### src/rtl/seq_alu.sv
// Registered 16-op ALU with valid/ready handshakes, a 1-cycle path for simple ops,
// and iterative shift-add multiply / restoring divide taking WIDTH cycles.
module seq_alu #(
  parameter int WIDTH = 8
) (
  input  logic             clk,
  input  logic             rst,
  input  logic             in_valid,
  output logic             in_ready,
  input  logic [WIDTH-1:0] a,
  input  logic [WIDTH-1:0] b,
  input  logic [3:0]       op,
  output logic             out_valid,
  input  logic             out_ready,
  output logic [WIDTH-1:0] result,
  output logic [WIDTH-1:0] result_hi,
  output logic [4:0]       flags
);

  localparam int SHW   = $clog2(WIDTH);
  localparam int CNT_W = $clog2(WIDTH + 1);
  localparam logic [WIDTH-1:0] WIDTH_V = WIDTH'(WIDTH);
  localparam logic [WIDTH-1:0] FOUR    = WIDTH'(4);
  localparam logic [WIDTH-1:0] ONES    = '1;

  localparam logic [3:0] OP_ADD   = 4'd0;
  localparam logic [3:0] OP_SUB   = 4'd1;
  localparam logic [3:0] OP_MUL   = 4'd2;
  localparam logic [3:0] OP_DIV   = 4'd3;
  localparam logic [3:0] OP_AND   = 4'd4;
  localparam logic [3:0] OP_OR    = 4'd5;
  localparam logic [3:0] OP_XOR   = 4'd6;
  localparam logic [3:0] OP_NOT   = 4'd7;
  localparam logic [3:0] OP_PASSA = 4'd8;
  localparam logic [3:0] OP_PASSB = 4'd9;
  localparam logic [3:0] OP_SLL   = 4'd10;
  localparam logic [3:0] OP_SRL   = 4'd11;
  localparam logic [3:0] OP_SRA   = 4'd12;
  localparam logic [3:0] OP_INC4  = 4'd13;
  localparam logic [3:0] OP_DEC4  = 4'd14;
  localparam logic [3:0] OP_POPC  = 4'd15;

  typedef enum logic [1:0] {
    IDLE = 2'd0,
    BUSY = 2'd1,
    DONE = 2'd2
  } state_t;

  state_t state_reg, state_next;

  logic [CNT_W-1:0] count_reg;
  logic [WIDTH-1:0] hi_reg, lo_reg, opd_reg;
  logic             is_div_reg;
  logic [WIDTH-1:0] result_reg, result_hi_reg;
  logic [4:0]       flags_reg;

  logic accept, b_zero, start_iter;

  assign in_ready   = ~rst & ((state_reg == IDLE) | ((state_reg == DONE) & out_ready));
  assign out_valid  = (state_reg == DONE);
  assign accept     = in_valid & in_ready;
  assign b_zero     = (b == '0);
  assign start_iter = (op == OP_MUL) | ((op == OP_DIV) & ~b_zero);

  assign result    = result_reg;
  assign result_hi = result_hi_reg;
  assign flags     = flags_reg;

  // Ripple popcount over a
  logic [CNT_W-1:0] pop_cnt [0:WIDTH];
  assign pop_cnt[0] = '0;
  generate
    for (genvar gi = 0; gi < WIDTH; gi++) begin : g_pop
      assign pop_cnt[gi+1] = pop_cnt[gi] + CNT_W'(a[gi]);
    end
  endgenerate

  logic             shift_big;
  logic [SHW-1:0]   shamt;
  logic [WIDTH-1:0] sll_res, srl_res, sra_res;

  assign shift_big = (b >= WIDTH_V);
  assign shamt     = b[SHW-1:0];
  assign sll_res   = shift_big ? '0 : (a << shamt);
  assign srl_res   = shift_big ? '0 : (a >> shamt);
  assign sra_res   = shift_big ? {WIDTH{a[WIDTH-1]}} : $unsigned($signed(a) >>> shamt);

  // Shared adder for add/sub/inc4/dec4; the top bit is carry or borrow
  logic             addsub_sub;
  logic [WIDTH-1:0] addsub_y;
  logic [WIDTH:0]   addsub_ext;

  always_comb begin
    addsub_sub = (op == OP_SUB) | (op == OP_DEC4);
    addsub_y   = ((op == OP_ADD) | (op == OP_SUB)) ? b : FOUR;
    addsub_ext = addsub_sub ? ({1'b0, a} - {1'b0, addsub_y})
                            : ({1'b0, a} + {1'b0, addsub_y});
  end

  logic [WIDTH-1:0] alu_res, alu_hi;
  logic             alu_cry, alu_ovf, alu_dz;
  logic [4:0]       alu_flags;

  always_comb begin
    alu_res = '0;
    alu_hi  = '0;
    alu_cry = 1'b0;
    alu_ovf = 1'b0;
    alu_dz  = 1'b0;
    case (op)
      OP_ADD, OP_SUB, OP_INC4, OP_DEC4: begin
        alu_res = addsub_ext[WIDTH-1:0];
        alu_cry = addsub_ext[WIDTH];
        if (addsub_sub)
          alu_ovf = (a[WIDTH-1] ^ addsub_y[WIDTH-1]) & (a[WIDTH-1] ^ alu_res[WIDTH-1]);
        else
          alu_ovf = ~(a[WIDTH-1] ^ addsub_y[WIDTH-1]) & (a[WIDTH-1] ^ alu_res[WIDTH-1]);
      end
      // Only reaches the output registers when b is zero
      OP_DIV: begin
        alu_res = ONES;
        alu_hi  = a;
        alu_dz  = 1'b1;
      end
      OP_AND:   alu_res = a & b;
      OP_OR:    alu_res = a | b;
      OP_XOR:   alu_res = a ^ b;
      OP_NOT:   alu_res = ~a;
      OP_PASSA: alu_res = a;
      OP_PASSB: alu_res = b;
      OP_SLL:   alu_res = sll_res;
      OP_SRL:   alu_res = srl_res;
      OP_SRA:   alu_res = sra_res;
      OP_POPC:  alu_res = WIDTH'(pop_cnt[WIDTH]);
      default:  alu_res = '0;
    endcase
    alu_flags = {alu_dz, alu_ovf, alu_cry, alu_res[WIDTH-1], (alu_res == '0)};
  end

  // One iteration step. hi/lo hold {accumulator, multiplier} for mul and
  // {remainder, quotient} for div; opd holds the multiplicand or divisor.
  logic [WIDTH:0]   mul_sum, rem_shift, trial;
  logic [WIDTH-1:0] step_hi, step_lo;
  logic [4:0]       iter_flags;

  always_comb begin
    mul_sum   = {1'b0, hi_reg} + (lo_reg[0] ? {1'b0, opd_reg} : '0);
    rem_shift = {hi_reg, lo_reg[WIDTH-1]};
    trial     = rem_shift - {1'b0, opd_reg};
    if (is_div_reg) begin
      step_hi = trial[WIDTH] ? rem_shift[WIDTH-1:0] : trial[WIDTH-1:0];
      step_lo = {lo_reg[WIDTH-2:0], ~trial[WIDTH]};
    end else begin
      step_hi = mul_sum[WIDTH:1];
      step_lo = {mul_sum[0], lo_reg[WIDTH-1:1]};
    end
    iter_flags = {1'b0, ~is_div_reg & (step_hi != '0), 1'b0,
                  step_lo[WIDTH-1], (step_lo == '0)};
  end

  always_comb begin
    state_next = state_reg;
    case (state_reg)
      IDLE: if (accept) state_next = start_iter ? BUSY : DONE;
      BUSY: if (count_reg == CNT_W'(1)) state_next = DONE;
      DONE: begin
        if (out_ready) state_next = accept ? (start_iter ? BUSY : DONE) : IDLE;
      end
      default: state_next = IDLE;
    endcase
  end

  always_ff @(posedge clk) begin
    if (rst) state_reg <= IDLE;
    else     state_reg <= state_next;
  end

  always_ff @(posedge clk) begin
    if (rst) begin
      count_reg     <= '0;
      hi_reg        <= '0;
      lo_reg        <= '0;
      opd_reg       <= '0;
      is_div_reg    <= 1'b0;
      result_reg    <= '0;
      result_hi_reg <= '0;
      flags_reg     <= '0;
    end else if (accept) begin
      if (start_iter) begin
        hi_reg     <= '0;
        lo_reg     <= a;
        opd_reg    <= b;
        is_div_reg <= (op == OP_DIV);
        count_reg  <= CNT_W'(WIDTH);
      end else begin
        result_reg    <= alu_res;
        result_hi_reg <= alu_hi;
        flags_reg     <= alu_flags;
        count_reg     <= '0;
      end
    end else if (state_reg == BUSY) begin
      hi_reg    <= step_hi;
      lo_reg    <= step_lo;
      count_reg <= count_reg - CNT_W'(1);
      if (count_reg == CNT_W'(1)) begin
        result_reg    <= step_lo;
        result_hi_reg <= step_hi;
        flags_reg     <= iter_flags;
      end
    end
  end

endmodule

### config.mk
export PLATFORM = asap7
export DESIGN_NAME = seq_alu
export DESIGN_NICKNAME = d
export VERILOG_FILES = /design/src/rtl/seq_alu.sv
export SDC_FILE = /design/constraint.sdc
export NUM_CORES = 1
export LEC_CHECK = 0
export ABC_AREA = 1
export BUFFER_PORTS_ARGS = -buffer_cell BUFx2_ASAP7_75t_R
export CAP_MARGIN = 20
export CORE_UTILIZATION = 56
export CORNER = WC
export CTS_CLUSTER_SIZE = 40
export DETAILED_ROUTE_END_ITERATION = 6
export PLACE_DENSITY = 0.79
export SYNTH_ARGS = -nofsm -noshare
export SYNTH_HDL_FRONTEND = slang
export SYNTH_SLANG_ARGS = --single-unit
export TNS_END_PERCENT = 10
### constraint.sdc
# times in ps, capacitances in fF
create_clock -name clk -period 1120 [get_ports clk]
set_clock_uncertainty 20 [all_clocks]
set_input_delay 280 -clock clk [delete_from_list [all_inputs] [get_ports clk]]
set_output_delay 280 -clock clk [all_outputs]
set_load 1 [all_outputs]
==> metrics.txt, run 1 <==
# TYPE chip_impl_metric gauge
chip_impl_metric{name="p_leak",unit="nW"} 1190
chip_impl_metric{name="global_route.usage.m3",unit="%"} 23.7
chip_impl_info{name="mostFrequentLayoutCell",value="INVx1_ASAP7_75t_R"} 1
chip_impl_info{name="hold_path.class",value="reg2reg"} 1
chip_impl_metric{name="gr-usage-m2",unit="%"} 25.5
chip_impl_metric{name="grt_use_total",unit="%"} 11.0
chip_impl_info{name="reg2reg_from",value="lo_reg[0]"} 1
chip_impl_info{name="outcome",value="finished clean"} 1
chip_impl_info{name="critical_path.endpoint_type",value="flip-flop"} 1
chip_impl_metric{name="die_width",unit="um"} 14.8
chip_impl_metric{name="drt-pass1-iter-count",unit=""} 5
chip_impl_metric{name="initial_core_util",unit="%"} 56.8
chip_impl_metric{name="synthesis.nets",unit=""} 901
chip_impl_metric{name="dp_worst_setup_slack",unit="ps"} -9.54
chip_impl_metric{name="routabilityCongestion",unit=""} 0.598
chip_impl_metric{name="grtUsagem4",unit="%"} 1.75
chip_impl_info{name="slowest_stage",value="FAx1_ASAP7_75t_R"} 1
chip_impl_metric{name="numCtsBuffers",unit=""} 5
chip_impl_metric{name="detail_route.wirelength",unit="mm"} 2.06
chip_impl_metric{name="maxSlewViolCount",unit=""} 0
chip_impl_info{name="critical_path.cell_chain",value="BUFx2 > INVx1 > FAx1 > FAx1 > INVx1 > FAx1 > NOR2x1 > INVx1 > FAx1 > INVx1 > AND3x1 > OAI21x1 > NAND3x1 > NOR3x1 > NAND2x1 > NOR3x1 > NAND2x1 > NOR2x1 > NAND2x1 > NOR2x1 > NAND2x1 > AOI21x1"} 1
chip_impl_info{name="grt_setup_unrepaired",value="no"} 1
chip_impl_metric{name="post-dp-hpwl",unit="mm"} 1.64
chip_impl_metric{name="post-place-cells",unit=""} 969
chip_impl_metric{name="regToRegSetupSlack",unit="ps"} 259
chip_impl_metric{name="synth_cells",unit=""} 863
chip_impl_metric{name="initialDrtViolationCount",unit=""} 130
chip_impl_metric{name="global_route_wire_length_before_repair",unit="mm"} 3.18
chip_impl_metric{name="avgViaCountPerCell",unit=""} 7.42
chip_impl_metric{name="timing.final.hold_violations",unit=""} 0
chip_impl_metric{name="timing.final.crit_share",unit="%"} 93.4
chip_impl_info{name="mostFrequentLayoutCells",value="126 x INVx1_ASAP7_75t_R, 96 x NOR2x1_ASAP7_75t_R, 96 x NAND2x1_ASAP7_75t_R, 65 x BUFx2_ASAP7_75t_R, 64 x AO21x1_ASAP7_75t_R"} 1
chip_impl_metric{name="worst_r2r_path_depth",unit=""} 19
chip_impl_metric{name="placement.io_buffers",unit=""} 46
chip_impl_metric{name="async_flop_share",unit="%"} 0
chip_impl_info{name="worstReg2RegEnd",value="flags[3]"} 1
chip_impl_metric{name="htreeDepth",unit=""} 2
chip_impl_metric{name="die_area",unit="sq um"} 220
chip_impl_metric{name="antenna_cells",unit=""} 0
chip_impl_metric{name="ios",unit=""} 47
chip_impl_metric{name="route.vias.total",unit=""} 7243
chip_impl_info{name="hold_path_startpoint",value="count_reg[3]"} 1
chip_impl_metric{name="fill_cells",unit=""} 909
chip_impl_metric{name="max_capacitance_violation_count",unit=""} 0
chip_impl_metric{name="cp.arrival",unit="ps"} 1109
chip_impl_metric{name="layout_cell_share_with_drive_strength_beyond_1",unit="%"} 26.2
chip_impl_metric{name="final-setup-viol-count",unit=""} 0
chip_impl_metric{name="syn_area_per_cell",unit="sq um"} 0.107
chip_impl_metric{name="cts_setup_buffers",unit=""} 0
chip_impl_metric{name="setup_slack",unit="ps"} 74.5
chip_impl_info{name="worstSetupStartpointType",value="input pin"} 1
chip_impl_info{name="family_with_the_most_delay_on_the_worst_path",value="adder cells"} 1
chip_impl_metric{name="pwr_density_cell",unit="mW/mm^2"} 1220
chip_impl_metric{name="critical_path.max_fanout",unit=""} 4
chip_impl_metric{name="die_y",unit="um"} 14.8
chip_impl_metric{name="area_growth",unit="%"} 3.86
chip_impl_metric{name="sequential_element_share_of_the_synthesized_area",unit="%"} 16.1
chip_impl_metric{name="shortest_period_the_worst_path_allows",unit="ps"} 1046
chip_impl_metric{name="clk_latency",unit="ps"} 85
chip_impl_metric{name="max_slew_margin",unit="%"} 35.8
chip_impl_metric{name="grt_start_max_net_pins",unit=""} 35
chip_impl_info{name="cts_root_buf",value="BUFx4_ASAP7_75t_R"} 1
chip_impl_metric{name="drc",unit=""} 0
chip_impl_metric{name="first_global_vias",unit=""} 6349
chip_impl_metric{name="required",unit="ps"} 1183
chip_impl_metric{name="fmax",unit="MHz"} 956
chip_impl_info{name="hold_end",value="count_reg[3]"} 1
chip_impl_metric{name="synth_cell_types",unit=""} 44
chip_impl_info{name="timing_worst_setup_path_type",value="in2reg"} 1
chip_impl_info{name="synth_ff_type",value="DFFHQNx1_ASAP7_75t_R"} 1
chip_impl_metric{name="yosysWarnings",unit=""} 1
chip_impl_metric{name="final_cell_count_no_fill",unit=""} 976
chip_impl_metric{name="route.antenna.remaining_nets",unit=""} 0
chip_impl_metric{name="core.rowCount",unit=""} 47
chip_impl_metric{name="post_synth_instance_area",unit="sq um"} 92.2
chip_impl_metric{name="wl_per_cell",unit="um"} 2.11
chip_impl_info{name="cts_tree",value="built"} 1
chip_impl_metric{name="clk_path_buf_depth",unit=""} 2
chip_impl_metric{name="power.ir.vdd_worst",unit="mV"} 0.720
chip_impl_info{name="grt-busiest-layer",value="M2"} 1
chip_impl_metric{name="whs_path_depth",unit=""} 1
chip_impl_metric{name="number_of_synthesized_register_bits",unit=""} 51
chip_impl_metric{name="cpPeakStageDelay",unit="ps"} 123
chip_impl_metric{name="design.core.area",unit="sq um"} 162
chip_impl_metric{name="hold_fix_buffer_count_after_cts",unit=""} 0
chip_impl_metric{name="worst_setup_hold_path_clk_slew",unit="ps"} 41
chip_impl_metric{name="cts_sinks",unit=""} 51
chip_impl_metric{name="cts-resized-gates",unit=""} 0
chip_impl_metric{name="layout.nets",unit=""} 920
chip_impl_metric{name="grt_overflow_total",unit=""} 0
chip_impl_metric{name="timing_worst_slew_pin_value",unit="ps"} 205
chip_impl_metric{name="cp.buffers_inverters",unit=""} 5
[where the power goes]
part	total, mW	switching (mW)	internal [mW]
logic	0.0478	0.0280	0.0188
registers	0.0454	0.00103	0.0442
clock network	0.0238	0.0132	0.0105
total	0.117	0.0422	0.0736
[per-layer routing]
| metal | share of wire (%) | routed length (um) | up-vias |
|---|---|---|---|
| M7 | 0 | 0 | - |
| M6 | 0 | 0 | 0 |
| M5 | 1.7 | 35 | 2 |
| M4 | 12 | 241 | 40 |
| M3 | 51 | 1060 | 534 |
| M2 | 35 | 722 | 3856 |
| M1 | - | - | 2811 |
[area by class of cell]
type	instances	area [sq um]	share of cell area [%]
repair buffers	65	4.74	4.95
multi-input cells	625	66.5	69.4
inverters	134	6.12	6.39
clock buffers	7	0.831	0.868
well taps	94	2.74	2.86
flip-flops and latches	51	14.9	15.5
[stage by stage]
| step | cell area, sq um | TNS, ps | util (%) | hold slack, ps | power [mW] |
|---|---|---|---|---|---|
| 2_1_floorplan | 92.2 | 0 | - | 62.5 | 0.0889 |
| 3_3_place_gp | 95.0 | 0 | 58.5 | 66.2 | 0.0942 |
| 3_5_place_dp | 95.0 | -9.54 | 58.5 | 64.9 | 0.0947 |
| 4_1_cts | 95.8 | 0 | 59.0 | 66.2 | 0.117 |
| 5_1_grt | 95.8 | 0 | 59.0 | 71.8 | 0.120 |
| 6_report | 95.8 | 0 | 59.0 | 66.2 | 0.117 |
[cells in the mapped netlist (2+ instances only)]
cell / count / area, sq um
NAND2x2_ASAP7_75t_R: 4 / 0.583
NAND3x1_ASAP7_75t_R: 14 / 2.25
INVx1_ASAP7_75t_R: 127 / 5.55
OA211x2_ASAP7_75t_R: 11 / 1.28
XOR2x2_ASAP7_75t_R: 15 / 2.41
NOR3x1_ASAP7_75t_R: 7 / 1.12
AO21x1_ASAP7_75t_R: 64 / 5.60
AOI221x1_ASAP7_75t_R: 4 / 0.816
AND4x1_ASAP7_75t_R: 2 / 0.204
OR2x2_ASAP7_75t_R: 4 / 0.350
AOI21x1_ASAP7_75t_R: 49 / 5.72
OAI22x1_ASAP7_75t_R: 4 / 0.583
AO221x1_ASAP7_75t_R: 6 / 0.875
NAND2x1_ASAP7_75t_R: 96 / 8.40
OAI21x1_ASAP7_75t_R: 47 / 5.48
MAJx2_ASAP7_75t_R: 3 / 0.394
NOR2x1_ASAP7_75t_R: 96 / 8.40
OA21x2_ASAP7_75t_R: 57 / 5.82
AOI211x1_ASAP7_75t_R: 10 / 1.75
AND3x1_ASAP7_75t_R: 39 / 3.41
DFFHQNx1_ASAP7_75t_R: 51 / 14.9
FAx1_ASAP7_75t_R: 14 / 2.86
AOI22x1_ASAP7_75t_R: 5 / 0.729
XNOR2x2_ASAP7_75t_R: 4 / 0.642
OR3x1_ASAP7_75t_R: 12 / 1.05
NOR2x2_ASAP7_75t_R: 4 / 0.583
INVx2_ASAP7_75t_R: 3 / 0.175
AO32x1_ASAP7_75t_R: 2 / 0.233
BUFx2_ASAP7_75t_R: 40 / 2.92
INVx3_ASAP7_75t_R: 2 / 0.146
BUFx12f_ASAP7_75t_R: 2 / 0.525
AND2x2_ASAP7_75t_R: 45 / 3.94
BUFx6f_ASAP7_75t_R: 6 / 0.875
BUFx3_ASAP7_75t_R: 4 / 0.350
[worst max-delay path by stage]
stage	cells past startpoint	start	endpoint	slack (ps)
after floorplan	22	a[3]	flags[0]	11
after global placement	22	a[1]	flags[0]	20
after detailed placement	22	a[1]	flags[0]	-10
after CTS	22	a[1]	flags[0]	85
after global routing	22	a[1]	flags[0]	41
final	22	a[1]	flags[0]	74
[logic make-up after synthesis]
family	after synthesis	share of synthesized area, %
xor+xnor	20	3.49
compound gates	260	31.5
simple gates	328	33.6
buf+inv	187	11.8
fa+ha+maj	17	3.53
flops	51	16.1
(Power assumes the default switching activity.)
==> run 2, diff against run 1 <==
==> constraint.sdc (replaced) <==
# times in ps, capacitances in fF
create_clock -name clk -period 1120 [get_ports clk]
set_clock_uncertainty 20 [all_clocks]
set_input_delay 280 -clock clk [delete_from_list [all_inputs] [get_ports clk]]
set_output_delay 280 -clock clk [all_outputs]
set_load 10 [all_outputs]
==> run 2 against run 1 <==
Net effect: worst setup slack better by 7.8 ps; critical path depth unchanged; cell count up 0.20%; register-to-register slack better by 4 ps; clock power up 4%; hold slack better by 1.0 ps; cell area up 0.15%; count of clock-buffer cells in the layout unchanged; non-clock buffer count up 1; total power up 3.5%; flip-flop and latch count unchanged; routed wire length down 1.2%.
==> metrics.txt, run 2 (synthesis results as in run 1) <==
# TYPE chip_impl_metric gauge
chip_impl_info{name="worstSetupStartpointType",value="input pin"} 1
chip_impl_info{name="mostFrequentLayoutCell",value="INVx1_ASAP7_75t_R"} 1
chip_impl_metric{name="post-dp-hpwl",unit="mm"} 1.63
chip_impl_metric{name="cts_setup_buffers",unit=""} 0
chip_impl_metric{name="numCtsBuffers",unit=""} 5
chip_impl_metric{name="route.vias.total",unit=""} 7196
chip_impl_metric{name="initial_core_util",unit="%"} 56.8
chip_impl_metric{name="grt_start_max_net_pins",unit=""} 24
chip_impl_info{name="hold_path_startpoint",value="count_reg[3]"} 1
chip_impl_metric{name="routabilityCongestion",unit=""} 0.595
chip_impl_metric{name="shortest_period_the_worst_path_allows",unit="ps"} 1038
chip_impl_metric{name="required",unit="ps"} 1185
chip_impl_metric{name="initialDrtViolationCount",unit=""} 142
chip_impl_info{name="timing_worst_setup_path_type",value="in2reg"} 1
chip_impl_metric{name="clk_latency",unit="ps"} 87
chip_impl_metric{name="pwr_density_cell",unit="mW/mm^2"} 1260
chip_impl_info{name="mostFrequentLayoutCells",value="126 x INVx1_ASAP7_75t_R, 96 x NOR2x1_ASAP7_75t_R, 96 x NAND2x1_ASAP7_75t_R, 66 x BUFx2_ASAP7_75t_R, 64 x AO21x1_ASAP7_75t_R"} 1
chip_impl_metric{name="wl_per_cell",unit="um"} 2.08
chip_impl_metric{name="cts-resized-gates",unit=""} 0
chip_impl_info{name="critical_path.startpoint",value="a[1]"} 1
chip_impl_info{name="hold_end",value="count_reg[3]"} 1
chip_impl_metric{name="placement.io_buffers",unit=""} 46
chip_impl_metric{name="whs_path_depth",unit=""} 1
chip_impl_info{name="grt_setup_unrepaired",value="no"} 1
chip_impl_metric{name="hold_fix_buffer_count_after_cts",unit=""} 0
chip_impl_metric{name="design.core.area",unit="sq um"} 162
chip_impl_metric{name="worst_setup_hold_path_clk_slew",unit="ps"} 45
chip_impl_metric{name="antenna_cells",unit=""} 0
chip_impl_info{name="hold_path.class",value="reg2reg"} 1
chip_impl_metric{name="max_capacitance_violation_count",unit=""} 0
chip_impl_metric{name="cp.arrival",unit="ps"} 1103
chip_impl_metric{name="m2_length",unit="um"} 748
chip_impl_metric{name="layout_cell_share_with_drive_strength_beyond_1",unit="%"} 26.4
chip_impl_metric{name="timing.hold.ws",unit="ps"} 67.3
chip_impl_metric{name="regToRegSetupSlack",unit="ps"} 263
chip_impl_metric{name="grt_overflow_total",unit=""} 0
chip_impl_metric{name="final-setup-viol-count",unit=""} 0
chip_impl_info{name="reg2reg_from",value="lo_reg[0]"} 1
chip_impl_metric{name="timing.final.crit_share",unit="%"} 92.7
chip_impl_metric{name="detailroute.wirelength.m3",unit="mm"} 1.04
chip_impl_metric{name="clk_path_buf_depth",unit=""} 2
chip_impl_metric{name="core.rowCount",unit=""} 47
chip_impl_metric{name="avgViaCountPerCell",unit=""} 7.36
chip_impl_metric{name="drt-pass1-iter-count",unit=""} 4
chip_impl_info{name="cts_tree",value="built"} 1
chip_impl_info{name="cts_root_buf",value="BUFx4_ASAP7_75t_R"} 1
chip_impl_metric{name="detail_route.wirelength",unit="mm"} 2.03
chip_impl_metric{name="timing_worst_slew_pin_value",unit="ps"} 201
chip_impl_metric{name="worst_r2r_path_depth",unit=""} 19
chip_impl_metric{name="route.antenna.remaining_nets",unit=""} 0
chip_impl_metric{name="timing.final.hold_violations",unit=""} 0
chip_impl_metric{name="cts_sinks",unit=""} 51
chip_impl_metric{name="post-place-cells",unit=""} 970
chip_impl_metric{name="total_power",unit="mW"} 0.121
chip_impl_metric{name="layout.nets",unit=""} 921
chip_impl_metric{name="maxSlewViolCount",unit=""} 0
chip_impl_metric{name="p_leak",unit="nW"} 1200
chip_impl_metric{name="max_slew_margin",unit="%"} 37.3
chip_impl_metric{name="die_area",unit="sq um"} 220
chip_impl_metric{name="die_width",unit="um"} 14.8
chip_impl_metric{name="first_global_vias",unit=""} 6493
chip_impl_metric{name="drc",unit=""} 0
chip_impl_metric{name="fill_cells",unit=""} 909
chip_impl_info{name="outcome",value="finished clean"} 1
chip_impl_metric{name="area_growth",unit="%"} 4.02
chip_impl_metric{name="ios",unit=""} 47
chip_impl_info{name="worstReg2RegEnd",value="flags[3]"} 1
chip_impl_metric{name="grt_use_total",unit="%"} 11.2
chip_impl_metric{name="fmax",unit="MHz"} 964
chip_impl_metric{name="final_cell_count_no_fill",unit=""} 978
chip_impl_info{name="critical_path.endpoint_type",value="flip-flop"} 1
chip_impl_metric{name="critical_path.max_fanout",unit=""} 4
chip_impl_metric{name="die_y",unit="um"} 14.8
chip_impl_metric{name="global_route_wire_length_before_repair",unit="mm"} 3.24
chip_impl_metric{name="power.ir.vdd_worst",unit="mV"} 0.628
chip_impl_metric{name="routed_wire_length_on_m4",unit="um"} 210
chip_impl_metric{name="htreeDepth",unit=""} 2
run 2: changes by cell type in the layout (fill, tap and decap cells not counted):
| cell | before | now |
|---|---|---|
| BUFx2_ASAP7_75t_R | 65 | 66 |
| INVx3_ASAP7_75t_R | 2 | 3 |
run 2: cell type report:
class                           instances  area [sq um]  share of cell area, %
Clock buffer                            7         0.831                  0.866
Clock inverter                          1        0.0729                 0.0760
Inverter                              134          6.12                   6.38
Multi-Input combinational cell        625          66.5                   69.3
Sequential cell                        51          14.9                   15.5
Tap cell                               94          2.74                   2.86
Timing Repair Buffer                   66          4.81                   5.02
run 2: critical path, stage by stage:
cell,delay [ps]
BUFx2_ASAP7_75t_R,22
INVx1_ASAP7_75t_R,21
FAx1_ASAP7_75t_R,123
FAx1_ASAP7_75t_R,92
INVx1_ASAP7_75t_R,30
FAx1_ASAP7_75t_R,97
NOR2x1_ASAP7_75t_R,41
INVx1_ASAP7_75t_R,30
FAx1_ASAP7_75t_R,30
INVx1_ASAP7_75t_R,33
AND3x1_ASAP7_75t_R,44
OAI21x1_ASAP7_75t_R,20
NAND3x1_ASAP7_75t_R,35
NOR3x1_ASAP7_75t_R,27
NAND2x1_ASAP7_75t_R,29
NOR3x1_ASAP7_75t_R,25
NAND2x1_ASAP7_75t_R,23
NOR2x1_ASAP7_75t_R,20
NAND2x1_ASAP7_75t_R,21
NOR2x1_ASAP7_75t_R,22
NAND2x1_ASAP7_75t_R,19
AOI21x1_ASAP7_75t_R,16
run 2: where the power goes:
group	internal (mW)	switching [mW]
sequential	0.0442	0.00103
combinational	0.0189	0.0310
clock	0.0108	0.0139
total	0.0739	0.0460
run 2: worst max-delay path by stage:
stage,slack [ps],endpoint,cells past startpoint
final,82,flags[0],22
after global routing,33,flags[0],22
after CTS,90,flags[0],22
after detailed placement,-5,flags[0],22
after global placement,19,flags[0],22
after floorplan,11,flags[0],22
run 2: layer usage:
metal / vias up / part of all wire (%) / GRT usage, %
M2: 3862 / 37 / 26.1
M5: 0 / 1.2 / 1.58
M1: 2816 / - / -
M7: - / 0 / 0
M4: 29 / 10 / 1.60
M6: 0 / 0 / 0
M3: 489 / 51 / 24.2
run 2: metrics by stage:
| step | utilization, % | worst slack [ps] | setup TNS [ps] | instance area, sq um |
|---|---|---|---|---|
| 3_3_place_gp | 58.5 | 19.3 | 0 | 95.0 |
| 6_report | 59.1 | 82.3 | 0 | 95.9 |
| 4_1_cts | 59.1 | 89.7 | 0 | 95.9 |
| 5_1_grt | 59.1 | 33.4 | 0 | 95.9 |
| 3_5_place_dp | 58.5 | -5.12 | -5.12 | 95.0 |
| 2_1_floorplan | - | 10.6 | 0 | 92.2 |
==> run 3, diff against run 2 <==
--- a/config.mk
+++ b/config.mk
@@ -12,7 +12,8 @@
 export CORNER = WC
 export CTS_CLUSTER_SIZE = 40
 export DETAILED_ROUTE_END_ITERATION = 6
-export PLACE_DENSITY = 0.79
+export PLACE_DENSITY = 0.82
+export SETUP_SLACK_MARGIN = 20.0
 export SYNTH_ARGS = -nofsm -noshare
 export SYNTH_HDL_FRONTEND = slang
 export SYNTH_SLANG_ARGS = --single-unit
==> run 3 against run 2 <==
Net effect: routed wire length decreased by 1.1%; worst setup slack worse by 8.4 ps; hold slack worse by 1.0 ps; die area unchanged; maximum frequency down 0.80%; core utilization grew 0.14 points; combinational power is essentially flat; critical path depth unchanged; critical endpoint unchanged.
==> metrics.txt, run 3 (synthesis results as in run 1) <==
# TYPE chip_impl_metric gauge
chip_impl_info{name="outcome",value="finished clean"} 1
chip_impl_info{name="critical_path.endpoint_type",value="flip-flop"} 1
chip_impl_metric{name="cp.arrival",unit="ps"} 1112
chip_impl_metric{name="max_capacitance_violation_count",unit=""} 0
chip_impl_metric{name="p_leak",unit="nW"} 1200
chip_impl_metric{name="setup_slack",unit="ps"} 73.9
chip_impl_metric{name="ios",unit=""} 47
chip_impl_metric{name="design.core.area",unit="sq um"} 162
chip_impl_metric{name="route.vias.total",unit=""} 7198
chip_impl_metric{name="htreeDepth",unit=""} 2
chip_impl_metric{name="grt_use_total",unit="%"} 10.9
chip_impl_metric{name="placed_area",unit="sq um"} 94.8
chip_impl_metric{name="avgViaCountPerCell",unit=""} 7.38
chip_impl_metric{name="clk_path_buf_depth",unit=""} 2
chip_impl_info{name="reg2reg_from",value="lo_reg[0]"} 1
chip_impl_metric{name="cts_setup_buffers",unit=""} 0
chip_impl_info{name="timing_worst_setup_path_type",value="in2reg"} 1
chip_impl_metric{name="fin_area",unit="sq um"} 96.2
chip_impl_metric{name="antenna_cells",unit=""} 0
chip_impl_metric{name="fmax",unit="MHz"} 956
chip_impl_metric{name="layout.nets",unit=""} 918
chip_impl_metric{name="die_y",unit="um"} 14.8
chip_impl_metric{name="required",unit="ps"} 1186
chip_impl_metric{name="total_power",unit="mW"} 0.125
chip_impl_metric{name="fill_cells",unit=""} 874
chip_impl_metric{name="routabilityCongestion",unit=""} 0.606
chip_impl_metric{name="timing.final.hold_violations",unit=""} 0
chip_impl_metric{name="cts_sinks",unit=""} 51
chip_impl_info{name="worstSetupStartpointType",value="input pin"} 1
chip_impl_info{name="hold_path.class",value="reg2reg"} 1
chip_impl_metric{name="global_route_wire_length_before_repair",unit="mm"} 3.15
chip_impl_metric{name="initialDrtViolationCount",unit=""} 110
chip_impl_metric{name="grt_overflow_total",unit=""} 0
chip_impl_metric{name="power.ir.vdd_worst",unit="mV"} 0.662
chip_impl_info{name="grt_setup_unrepaired",value="no"} 1
chip_impl_metric{name="pwr_density_cell",unit="mW/mm^2"} 1300
chip_impl_metric{name="core.rowCount",unit=""} 47
chip_impl_metric{name="finalSetupTns",unit="ps"} 0
chip_impl_info{name="cts_root_buf",value="BUFx4_ASAP7_75t_R"} 1
chip_impl_metric{name="die_area",unit="sq um"} 220
chip_impl_metric{name="timing_worst_slew_pin_value",unit="ps"} 221
chip_impl_info{name="cts_tree",value="built"} 1
chip_impl_metric{name="layout_cell_share_with_drive_strength_beyond_1",unit="%"} 26.1
chip_impl_metric{name="wl_per_cell",unit="um"} 2.06
chip_impl_metric{name="drc",unit=""} 0
chip_impl_metric{name="clk_latency",unit="ps"} 88
chip_impl_metric{name="critical_path.max_fanout",unit=""} 4
chip_impl_info{name="mostFrequentLayoutCell",value="INVx1_ASAP7_75t_R"} 1
chip_impl_metric{name="shortest_period_the_worst_path_allows",unit="ps"} 1046
chip_impl_metric{name="final-setup-viol-count",unit=""} 0
chip_impl_metric{name="placement.io_buffers",unit=""} 46
chip_impl_metric{name="first_global_vias",unit=""} 6364
chip_impl_metric{name="numCtsBuffers",unit=""} 5
chip_impl_info{name="hold_path_startpoint",value="count_reg[3]"} 1
chip_impl_metric{name="route.antenna.remaining_nets",unit=""} 0
chip_impl_metric{name="maxSlewViolCount",unit=""} 0
chip_impl_metric{name="dp_worst_setup_slack",unit="ps"} -15.0
chip_impl_info{name="critical_path.startpoint",value="a[1]"} 1
chip_impl_metric{name="post-dp-hpwl",unit="mm"} 1.60
chip_impl_metric{name="drt-pass1-iter-count",unit=""} 4
chip_impl_metric{name="timing.final.crit_share",unit="%"} 93.4
chip_impl_metric{name="max_slew_margin",unit="%"} 31.0
chip_impl_info{name="mostFrequentLayoutCells",value="126 x INVx1_ASAP7_75t_R, 96 x NOR2x1_ASAP7_75t_R, 96 x NAND2x1_ASAP7_75t_R, 64 x AO21x1_ASAP7_75t_R, 63 x BUFx2_ASAP7_75t_R"} 1
chip_impl_metric{name="detail_route.wirelength",unit="mm"} 2.01
chip_impl_metric{name="grt_start_max_net_pins",unit=""} 35
chip_impl_metric{name="initial_core_util",unit="%"} 56.8
chip_impl_metric{name="die_width",unit="um"} 14.8
chip_impl_metric{name="cts-resized-gates",unit=""} 0
chip_impl_metric{name="area_growth",unit="%"} 4.27
chip_impl_metric{name="hold_fix_buffer_count_after_cts",unit=""} 0
chip_impl_metric{name="worst_setup_hold_path_clk_slew",unit="ps"} 49
-- run 3: critical path, stage by stage --
cell	delay, ps
BUFx2_ASAP7_75t_R	21
INVx1_ASAP7_75t_R	21
FAx1_ASAP7_75t_R	128
FAx1_ASAP7_75t_R	92
INVx1_ASAP7_75t_R	32
FAx1_ASAP7_75t_R	97
NOR2x1_ASAP7_75t_R	36
INVx1_ASAP7_75t_R	28
FAx1_ASAP7_75t_R	29
INVx1_ASAP7_75t_R	33
AND3x1_ASAP7_75t_R	45
OAI21x1_ASAP7_75t_R	20
NAND3x1_ASAP7_75t_R	36
NOR3x1_ASAP7_75t_R	30
NAND2x1_ASAP7_75t_R	32
NOR3x1_ASAP7_75t_R	27
NAND2x1_ASAP7_75t_R	25
NOR2x1_ASAP7_75t_R	20
NAND2x1_ASAP7_75t_R	21
NOR2x1_ASAP7_75t_R	22
NAND2x1_ASAP7_75t_R	20
AOI21x1_ASAP7_75t_R	16
-- run 3: path summary, 6_finish.rpt --
path,endpoint,slack (ps),depth (start not counted)
min,count_reg[3],66,1
min reg2reg,count_reg[3],66,1
max,flags[0],74,22
max reg2reg,flags[3],254,19
-- run 3: final cells by class --
type                       instances  area (sq um)  share of cell area (%)
tap                               94          2.74                    2.85
inverter                         134          6.14                    6.38
clock inverter                     2         0.394                   0.409
timing repair buffer              63          4.59                    4.78
multi-input combinational        625          66.5                    69.1
clock buffer                       6         0.948                   0.985
sequential                        51          14.9                    15.5
-- run 3: stage by stage --
stage | hold slack [ps] | util, % | std cells
3_3_place_gp | 65.9 | 58.4 | 967
5_1_grt | 69.6 | 59.2 | 975
2_1_floorplan | 62.5 | - | 863
6_report | 66.3 | 59.2 | 975
4_1_cts | 66.4 | 59.2 | 975
3_5_place_dp | 66.1 | 58.4 | 967
-- run 3: routing by layer --
layer / routed length [um] / vias up / part of all wire (%) / GRT usage, %
M6: 0 / 0 / 0 / 0
M3: 1040 / 440 / 52 / 23.5
M5: 27 / 0 / 1.3 / 1.60
M4: 218 / 33 / 11 / 1.45
M1: - / 2810 / - / -
M2: 720 / 3915 / 36 / 25.6
M7: 0 / - / 0 / 0
-- run 3: report_power, final --
| group | leakage [nW] | switching, mW | internal [mW] | total [mW] |
|---|---|---|---|---|
| clock network | 21.1 | 0.0151 | 0.0142 | 0.0293 |
| registers | 131 | 0.00104 | 0.0442 | 0.0454 |
| logic | 1050 | 0.0310 | 0.0188 | 0.0508 |
| total | 1200 | 0.0471 | 0.0772 | 0.125 |
